$ cat config.mk
export PLATFORM = ihp-sg13g2
export DESIGN_NAME = fifo_burst_reader
export DESIGN_NICKNAME = d
export VERILOG_FILES = /design/src/rtl/fifo_rd_pkg.sv /design/src/rtl/stream_skid_buf.sv /design/src/rtl/fifo_burst_reader.sv
export SDC_FILE = /design/constraint.sdc
export NUM_CORES = 1
export LEC_CHECK = 0
export BUFFER_PORTS_ARGS = -buffer_cell sg13g2_buf_2
export CORE_ASPECT_RATIO = 0.7
export CORE_UTILIZATION = 35
export DETAILED_ROUTE_END_ITERATION = 12
export SYNTH_ARGS = -nofsm -noshare
export SYNTH_HDL_FRONTEND = slang
export SYNTH_SLANG_ARGS = --single-unit
$ cat constraint.sdc
create_clock -name i_Clk -period 2.2 [get_ports i_Clk]
set_input_delay 0.44 -clock i_Clk [delete_from_list [all_inputs] [get_ports i_Clk]]
set_output_delay 0.44 -clock i_Clk [all_outputs]
set_load 0.1 [all_outputs]
$ cat src/rtl/fifo_rd_pkg.sv
// rtl/fifo_rd_pkg.sv - shared types and constants for the FIFO burst reader
package fifo_rd_pkg;

  typedef enum logic [1:0] {
    ST_IDLE  = 2'd0,
    ST_READ  = 2'd1,
    ST_DRAIN = 2'd2,
    ST_DONE  = 2'd3
  } state_t;

  // Output buffer depth: one slot for FIFO read latency, one for back-pressure.
  localparam int BUF_DEPTH = 2;
  localparam int CNT_W     = 2;

  localparam logic [CNT_W-1:0] CNT_ONE  = CNT_W'(1);
  localparam logic [CNT_W-1:0] CNT_FULL = CNT_W'(BUF_DEPTH);

endpackage

$ cat src/rtl/stream_skid_buf.sv
// rtl/stream_skid_buf.sv - 2-entry in-order buffer with simultaneous push/pop
import fifo_rd_pkg::*;

module stream_skid_buf #(
  parameter int WIDTH = 8
) (
  input  logic             i_Clk,
  input  logic             i_Rst,
  input  logic             i_Push,
  input  logic [WIDTH-1:0] i_Push_Data,
  input  logic             i_Pop,
  output logic [CNT_W-1:0] o_Count,
  output logic             o_Valid,
  output logic [WIDTH-1:0] o_Data
);

  logic [CNT_W-1:0] r_Count;
  logic [WIDTH-1:0] r_Mem0;  // head entry, drives o_Data directly
  logic [WIDTH-1:0] r_Mem1;
  logic             w_Pop;
  logic             w_Push;

  // A pop frees a slot in the same cycle, so a full buffer can still take a push.
  assign w_Pop  = i_Pop && (r_Count != '0);
  assign w_Push = i_Push && ((r_Count != CNT_FULL) || w_Pop);

  // Shift-register style storage: head is always r_Mem0.
  always_ff @(posedge i_Clk or posedge i_Rst) begin
    if (i_Rst) begin
      r_Count <= '0;
      r_Mem0  <= '0;
      r_Mem1  <= '0;
    end else begin
      case ({w_Push, w_Pop})
        2'b10: begin
          if (r_Count == '0) r_Mem0 <= i_Push_Data;
          else               r_Mem1 <= i_Push_Data;
          r_Count <= r_Count + CNT_ONE;
        end
        2'b01: begin
          r_Mem0  <= r_Mem1;
          r_Count <= r_Count - CNT_ONE;
        end
        2'b11: begin
          if (r_Count == CNT_ONE) begin
            r_Mem0 <= i_Push_Data;
          end else begin
            r_Mem0 <= r_Mem1;
            r_Mem1 <= i_Push_Data;
          end
        end
        default: begin
        end
      endcase
    end
  end

  assign o_Count = r_Count;
  assign o_Valid = (r_Count != '0);
  assign o_Data  = r_Mem0;

endmodule

$ cat src/rtl/fifo_burst_reader.sv
// rtl/fifo_burst_reader.sv - burst read master turning a non-FWFT FIFO into a valid/ready stream
import fifo_rd_pkg::*;

module fifo_burst_reader #(
  parameter int WIDTH = 8,
  parameter int LEN_W = 8
) (
  input  logic             i_Clk,
  input  logic             i_Rst,
  input  logic             i_Start,
  input  logic [LEN_W-1:0] i_Len,
  output logic             o_Busy,
  output logic             o_Done,
  output logic             o_Rd_En,
  input  logic             i_Rd_DV,
  input  logic [WIDTH-1:0] i_Rd_Data,
  input  logic             i_Empty,
  output logic             o_Valid,
  input  logic             i_Ready,
  output logic [WIDTH-1:0] o_Data,
  output logic             o_Last
);

  localparam logic [LEN_W-1:0] LEN_ONE = LEN_W'(1);

  state_t           r_State;
  logic [LEN_W-1:0] r_Len;
  logic [LEN_W-1:0] r_Issued;
  logic [LEN_W-1:0] r_Sent;
  logic             r_Inflight;
  logic             r_Done;
  logic             r_Busy;

  logic [CNT_W-1:0] w_Count;
  logic             w_Valid;
  logic [WIDTH-1:0] w_Data;
  logic             w_Pop;
  logic             w_Push;
  logic             w_Credit_Ok;
  logic             w_Rd_En;
  logic [LEN_W-1:0] w_Len_M1;

  assign w_Len_M1 = r_Len - LEN_ONE;
  assign w_Pop    = w_Valid && i_Ready;
  // Data returning with no read outstanding (e.g. after a reset abort) is dropped.
  assign w_Push   = i_Rd_DV && r_Inflight;

  // Buffered + in-flight words, less this cycle's pop, must leave room for one more.
  assign w_Credit_Ok = ({1'b0, w_Count} + {2'b00, r_Inflight})
                       < (3'(BUF_DEPTH) + {2'b00, w_Pop});

  assign w_Rd_En = (r_State == ST_READ) && !i_Empty && (r_Issued < r_Len) && w_Credit_Ok;

  stream_skid_buf #(.WIDTH(WIDTH)) u_buf (
    .i_Clk       (i_Clk),
    .i_Rst       (i_Rst),
    .i_Push      (w_Push),
    .i_Push_Data (i_Rd_Data),
    .i_Pop       (w_Pop),
    .o_Count     (w_Count),
    .o_Valid     (w_Valid),
    .o_Data      (w_Data)
  );

  // Tracks the single cycle of FIFO read latency.
  always_ff @(posedge i_Clk or posedge i_Rst) begin
    if (i_Rst) r_Inflight <= 1'b0;
    else       r_Inflight <= w_Rd_En;
  end

  // Burst FSM with issue/send counters and registered busy/done.
  always_ff @(posedge i_Clk or posedge i_Rst) begin
    if (i_Rst) begin
      r_State  <= ST_IDLE;
      r_Len    <= '0;
      r_Issued <= '0;
      r_Sent   <= '0;
      r_Done   <= 1'b0;
      r_Busy   <= 1'b0;
    end else begin
      r_Done <= 1'b0;
      case (r_State)
        ST_IDLE: begin
          if (i_Start) begin
            if (i_Len != '0) begin
              r_Len    <= i_Len;
              r_Issued <= '0;
              r_Sent   <= '0;
              r_Busy   <= 1'b1;
              r_State  <= ST_READ;
            end else begin
              r_Done <= 1'b1;
            end
          end
        end
        ST_READ: begin
          if (w_Rd_En) begin
            r_Issued <= r_Issued + LEN_ONE;
            if (r_Issued == w_Len_M1) r_State <= ST_DRAIN;
          end
          // The final pop cannot happen here: the last read always moves us to DRAIN first.
          if (w_Pop) r_Sent <= r_Sent + LEN_ONE;
        end
        ST_DRAIN: begin
          if (w_Pop) begin
            r_Sent <= r_Sent + LEN_ONE;
            if (r_Sent == w_Len_M1) begin
              r_State <= ST_DONE;
              r_Done  <= 1'b1;
            end
          end
        end
        ST_DONE: begin
          r_Busy  <= 1'b0;
          r_State <= ST_IDLE;
        end
        default: r_State <= ST_IDLE;
      endcase
    end
  end

  assign o_Busy  = r_Busy;
  assign o_Done  = r_Done;
  assign o_Rd_En = w_Rd_En;
  assign o_Valid = w_Valid;
  assign o_Data  = w_Data;
  assign o_Last  = w_Valid && (r_Sent == w_Len_M1);

endmodule

==> results of run 1 <==
logic make-up (layout without fill, tap and decap cells):
group	count (synthesis)	after routing	synth area share, %
AOI/OAI and AO/OA	53	53	10.84
xor gates and xnor gates	20	20	5.748
buffers and inverters	30	85	5.963
DFF	47	47	45.59
muxes	18	18	6.466
and+or+nand+nor	137	137	25.40
layout make-up:
cell class | count | area (um2)
repair buffers | 57 | 475.4
multi-input cells | 228 | 2448
fillers | 885 | 8511
clock buffers | 9 | 212.3
flip-flops and latches | 47 | 2302
inverters | 18 | 103.4
clock inverters | 1 | 5.443
worst max-delay path by stage:
stage | end | slack [ns]
after floorplan | o_Last | 0.14
after global placement | o_Last | 0.38
after detailed placement | o_Last | 0.38
after CTS | o_Last | 0.19
after global routing | o_Last | 0.05
final | o_Last | 0.19
cell usage after synthesis (all sizes together):
| library cell | count |
|---|---|
| nand3b | 5 |
| nor3 | 9 |
| nand2b | 14 |
| a221oi | 3 |
| and2 | 12 |
| dfrbpq | 47 |
| a21o | 4 |
| nand4 | 3 |
| a22oi | 14 |
| o21ai | 16 |
| nor2b | 8 |
| or4 | 4 |
| inv | 18 |
| xnor2 | 12 |
| buf | 12 |
| nand2 | 30 |
| nor4 | 8 |
| or3 | 2 |
| a21oi | 16 |
| xor2 | 8 |
| mux2 | 18 |
| nand3 | 13 |
| and4 | 2 |
| and3 | 4 |
| nor2 | 21 |
| or2 | 2 |
flip-flops by register name, summed over array words and instances (netlist names):
signal	count
u_buf.r_Mem1	8
o_Done	1
r_Issued	8
r_Inflight	1
o_Busy	1
r_State	2
r_Sent	8
r_Len	8
u_buf.o_Count	2
u_buf.o_Data	8
critical path: cells and delay by family (launching register included):
kind / cells / cell delay (ns)
muxes: 1 / 0.21
and+or+nand+nor: 4 / 0.74
DFF: 1 / 0.20
buffers and inverters: 1 / 0.24
stage by stage:
step                      setup slack, ns  power, uW  utilization, %
final                              0.1861       3842           39.46
after global routing              0.05401       4068           39.46
after CTS                          0.1906       3847           39.46
after detailed placement           0.3775       3326           37.91
after global placement             0.3845       3314           37.91
after floorplan                    0.1351       3070               -
power by group through the flow:
stage	combinational [uW]	clock (uW)	sequential, uW
after floorplan	1020	0	2050
after global placement	1470	0	1840
after detailed placement	1480	0	1850
after CTS	1480	525	1840
after global routing	1630	557	1880
final	1490	514	1840
per-layer routing:
metal | track usage (%) | share of wire (%) | vias up
Metal1 | - | - | 1211
Metal2 | 13.69 | 54 | 1024
Metal3 | 9.180 | 46 | 18
Metal4 | 0 | 0.76 | 0
Metal5 | 0 | 0 | -
==> flow_summary.toml, run 1 <==
[floorplan]
pin_count = 35
die-area_um2 = 24200
n_tap_cell = 0
die_y_um = 135.5
initial_utilization_pct = 35.93
row_count = 26
fp.dieW_um = 178.6
core_area_um2 = 14060

[critical_path]
cp_max_fo = 4
reg2reg_to = "r_Issued[3]"
end_kind = "output pin"
r2r_cells = 7
reg2reg_slack_ns = 0.62
crit_slowest_cell = "or4_1"
critPathKind = "reg2out"
worstPathCellList = "or4_1 > nor3_1 > mux2_1 > nor4_1 > nor2b_1 > buf_2"
crit_path_max_incr_delay_ns = 0.25
start_kind = "flop"
worstPathRequired_ns = 1.76
arrival_ns = 1.57
regToRegStartpoint = "r_Len[4]"
critPathLaunch = "r_Len[0]"

[timing]
fmax_mhz = 496.6
min_period_ns = 2.014
setup_viol = 0
worst_pin_slew_ns = 0.3541
relSlewSlack_pct = 85.88
hold_violations = 0
drv_fanout = 0
timing.final.crit_share_pct = 91.54
fin_hold_ws_ns = 0.3132
setup_tns_ns = 0
report.final.slew_viol_count = 0
rsz0062_at_grt = "no"
finalClockSkew_ns = 0.001846

[power_and_ir_drop]
power_density_nw_per_um2 = 692.7
p_sw_share_pct = 34.90
clkPwrFrac_pct = 13.4
switchingPower_uw = 1341
internal-power_uw = 2501
ir_drop_mv = 5.786
pwr-share-seq_pct = 47.9
power.leakage_uw = 0.5571
power_frac_comb_pct = 38.7

[place]
dp_cells = 350
dpl_cell_area_um2 = 5329
dp_hpwl_um = 7342
gp_congestion = 0.4600
io_buffers = 34

[cts]
clock_latency_ns = 0.17
ctsHoldBuffers = 0
cts_buffers = 9
clockBufferDepth = 2
cts_tree = "done"
path_clk_slew_ns = 0.03
cts.sink_count = 47
cts_htree_levels = 3
ctsResizeCount = 0
postCtsSetupBuffers = 0
cts_root_buffer = "buf_8"

[routing]
first_pass_iters = 4
drtIter0Drc = 182
wl_metal3_um = 4285
metal2_length_um = 5045
antenna_left = 0
wl_um = 9402
vias = 2253
drcViolationCount = 0
wl_metal4_um = 71
viasPerCell = 6.258
wl_per_cell_um = 26.12

[global_routing]
grt_max_degree = 9
grt_overflow = 0
antenna_found_initial = 0
grt_pass1_wl_um = 15490
grtUsageTotal_pct = 5.593
grt_pass1_vias = 2410

[yosys]
synth_top_area_share_pct = 45.59
synthCells = 305
ys_top_cells_by_area = "dfrbpq_1, mux2_1, nand2_1"
avgSynthCellArea_um2 = 16.56
synth-seq-cells = 47
synth_fp_nets = 327
yosysTopAreaCell = "dfrbpq_1"
yosysSeqAreaShare_pct = 45.59
ys_types = 33
syn_area_um2 = 5051
yosysWarnings = 1

[hold_path]
hold_depth = 2
whs_endpoint = "u_buf.o_Data[5]"
hold_class = "reg2reg"
min_from = "u_buf.r_Mem1[5]"

[layout]
final_cell_mix = "dfrbpq_1, buf_2, nand2_1"
drive_above_1_share_pct = 14.72
layout_commonest_cell = "dfrbpq_1"
fin_cells = 360
final_cell_area_um2 = 5547
final_nets = 383
n_antenna_cell = 0
layout-area-overhead-vs-synth_pct = 9.806

[run_status]
outcome = "finished, final reports clean"

[flow_run]
maxCapViolations = 0
Note: power is estimated with default switching activity, not from simulation.
==> run 2: changes to the inputs <==
==> constraint.sdc (replaced) <==
create_clock -name i_Clk -period 2.3 [get_ports i_Clk]
set_input_delay 0.46 -clock i_Clk [delete_from_list [all_inputs] [get_ports i_Clk]]
set_output_delay 0.46 -clock i_Clk [all_outputs]
set_load 0.1 [all_outputs]
==> run 2 against run 1 <==
Clock power shrank 5.4%. Critical endpoint unchanged. Routed wire length about the same. Critical path type unchanged. Global-route usage about the same. Worst hold slack improved by 0.00073 ns. Sequential power down 4%. Combinational power shrank 5%. Die area unchanged. Utilization did not move. First-iteration DRC count down 22%. Non-clock buffer count unchanged. Sequential share of layout area stayed put. Clock-buffer cell count is the same.
==> flow_summary.toml, run 2 (same netlist as run 1, synthesis figures left out) <==
[layout]
multi_input_area_um2 = 2448
layout_commonest_cell = "dfrbpq_1"
regArea_um2 = 2302
n_antenna_cell = 0
final_cell_mix = "dfrbpq_1, buf_2, nand2_1"
drive_above_1_share_pct = 14.72
layout-area-overhead-vs-synth_pct = 9.806
fill_cells = 881
final_nets = 383
utilization_pct = 39.46

[floorplan]
pin_count = 35
die_y_um = 135.5
initial_utilization_pct = 35.93
core_area_um2 = 14060
die-area_um2 = 24200
n_tap_cell = 0
row_count = 26
fp.dieW_um = 178.6

[place]
io_buffers = 34
gp_congestion = 0.4697
dp_hpwl_um = 7435

[critical_path]
end_kind = "output pin"
worstPathRequired_ns = 1.84
crit_path_max_incr_delay_ns = 0.26
critPathKind = "reg2out"
path_delay_family = "simple AND/OR/NAND/NOR gates"
crit_buf_inv = 1
start_kind = "flop"
reg2reg_slack_ns = 0.71
worstPathCellList = "or4_1 > nor3_1 > mux2_1 > nor4_1 > nor2b_1 > buf_2"
arrival_ns = 1.62
cp_max_fo = 4
crit_slowest_cell = "or4_1"

[routing]
wl_um = 9399
antenna_left = 0
metal2_length_um = 4857
drtIter0Drc = 142
first_pass_iters = 4
wl_metal3_um = 4332
wl_per_cell_um = 26.11
vias = 2300
viasPerCell = 6.389
wl_metal4_um = 209
drcViolationCount = 0

[global_routing]
grt_pass1_wl_um = 15310
grt_overflow = 0
grtUsageTotal_pct = 5.543
antenna_found_initial = 0
grt_max_degree = 9
grt_pass1_vias = 2454

[timing]
min_period_ns = 2.079
timing.final.crit_share_pct = 90.41
report.final.slew_viol_count = 0
fin_hold_ws_ns = 0.3139
hold_violations = 0
setup_viol = 0
setup_tns_ns = 0
worst_pin_slew_ns = 0.5973
relSlewSlack_pct = 76.18
rsz0062_at_grt = "no"
fmax_mhz = 480.9
drv_fanout = 0
finalClockSkew_ns = 0.001717

[cts]
cts.sink_count = 47
clock_latency_ns = 0.17
cts_buffers = 9
cts_root_buffer = "buf_8"
ctsHoldBuffers = 0
ctsResizeCount = 0
cts_htree_levels = 3
path_clk_slew_ns = 0.03
cts_tree = "done"
postCtsSetupBuffers = 0
clockBufferDepth = 2

[power_and_ir_drop]
ir_drop_mv = 4.087
power_density_nw_per_um2 = 661.8
power.leakage_uw = 0.5578

[run_status]
outcome = "finished, final reports clean"

[flow_run]
maxCapViolations = 0

[hold_path]
hold_class = "reg2reg"
[run 2: cell counts in the layout (fill, tap and decap cells not counted)]
Identical to the previous run, type by type.
[run 2: path summary, 6_finish.rpt]
check / from / to / depth (start not counted)
setup reg to reg: r_Len[2] / r_Issued[3] / 8
min in group asynchronous: i_Rst / r_Sent[4] / 2
hold reg to reg: u_buf.r_Mem1[6] / u_buf.o_Data[6] / 2
max in group asynchronous: i_Rst / u_buf.o_Data[3] / 4
hold / removal: u_buf.r_Mem1[6] / u_buf.o_Data[6] / 2
setup / recovery: r_Len[0] / o_Last / 6
[run 2: report_power, final]
group	internal, uW	switching, uW
Sequential	1560	210
Clock	289	197
Combinational	537	873
Total	2390	1280
[run 2: worst register-to-register path, delay by kind of cell (launching register included)]
kind	cells	stage delay [ns]
AOI/OAI and AO/OA	2	0.31
buffers and inverters	3	0.50
DFF	1	0.18
muxes	1	0.15
and+or+nand+nor	2	0.34
[run 2: final cells by class]
type	instances	share of cell area, %
clock buffers	9	3.827
clock inverters	1	0.09814
inverters	18	1.865
multi-input cells	228	44.13
flip-flops and latches	47	41.51
repair buffers	57	8.570
[run 2: metrics by stage]
step | worst slack [ns] | instance area (um2) | total power [uW] | std cells
final | 0.2207 | 5547 | 3671 | 360
after global routing | 0.09187 | 5547 | 3879 | 360
after CTS | 0.2039 | 5547 | 3677 | 360
after detailed placement | 0.4093 | 5329 | 3182 | 350
after global placement | 0.4220 | 5329 | 3154 | 350
after floorplan | 0.2151 | 5051 | 2937 | 305
[run 2: layer usage]
| metal | global-route usage (%) | part of all wire (%) | vias to the layer above |
|---|---|---|---|
| Metal5 | 0 | 0 | - |
| Metal4 | 0.09560 | 2.2 | 0 |
| Metal3 | 8.976 | 46 | 38 |
| Metal2 | 13.63 | 52 | 1048 |
| Metal1 | - | - | 1214 |
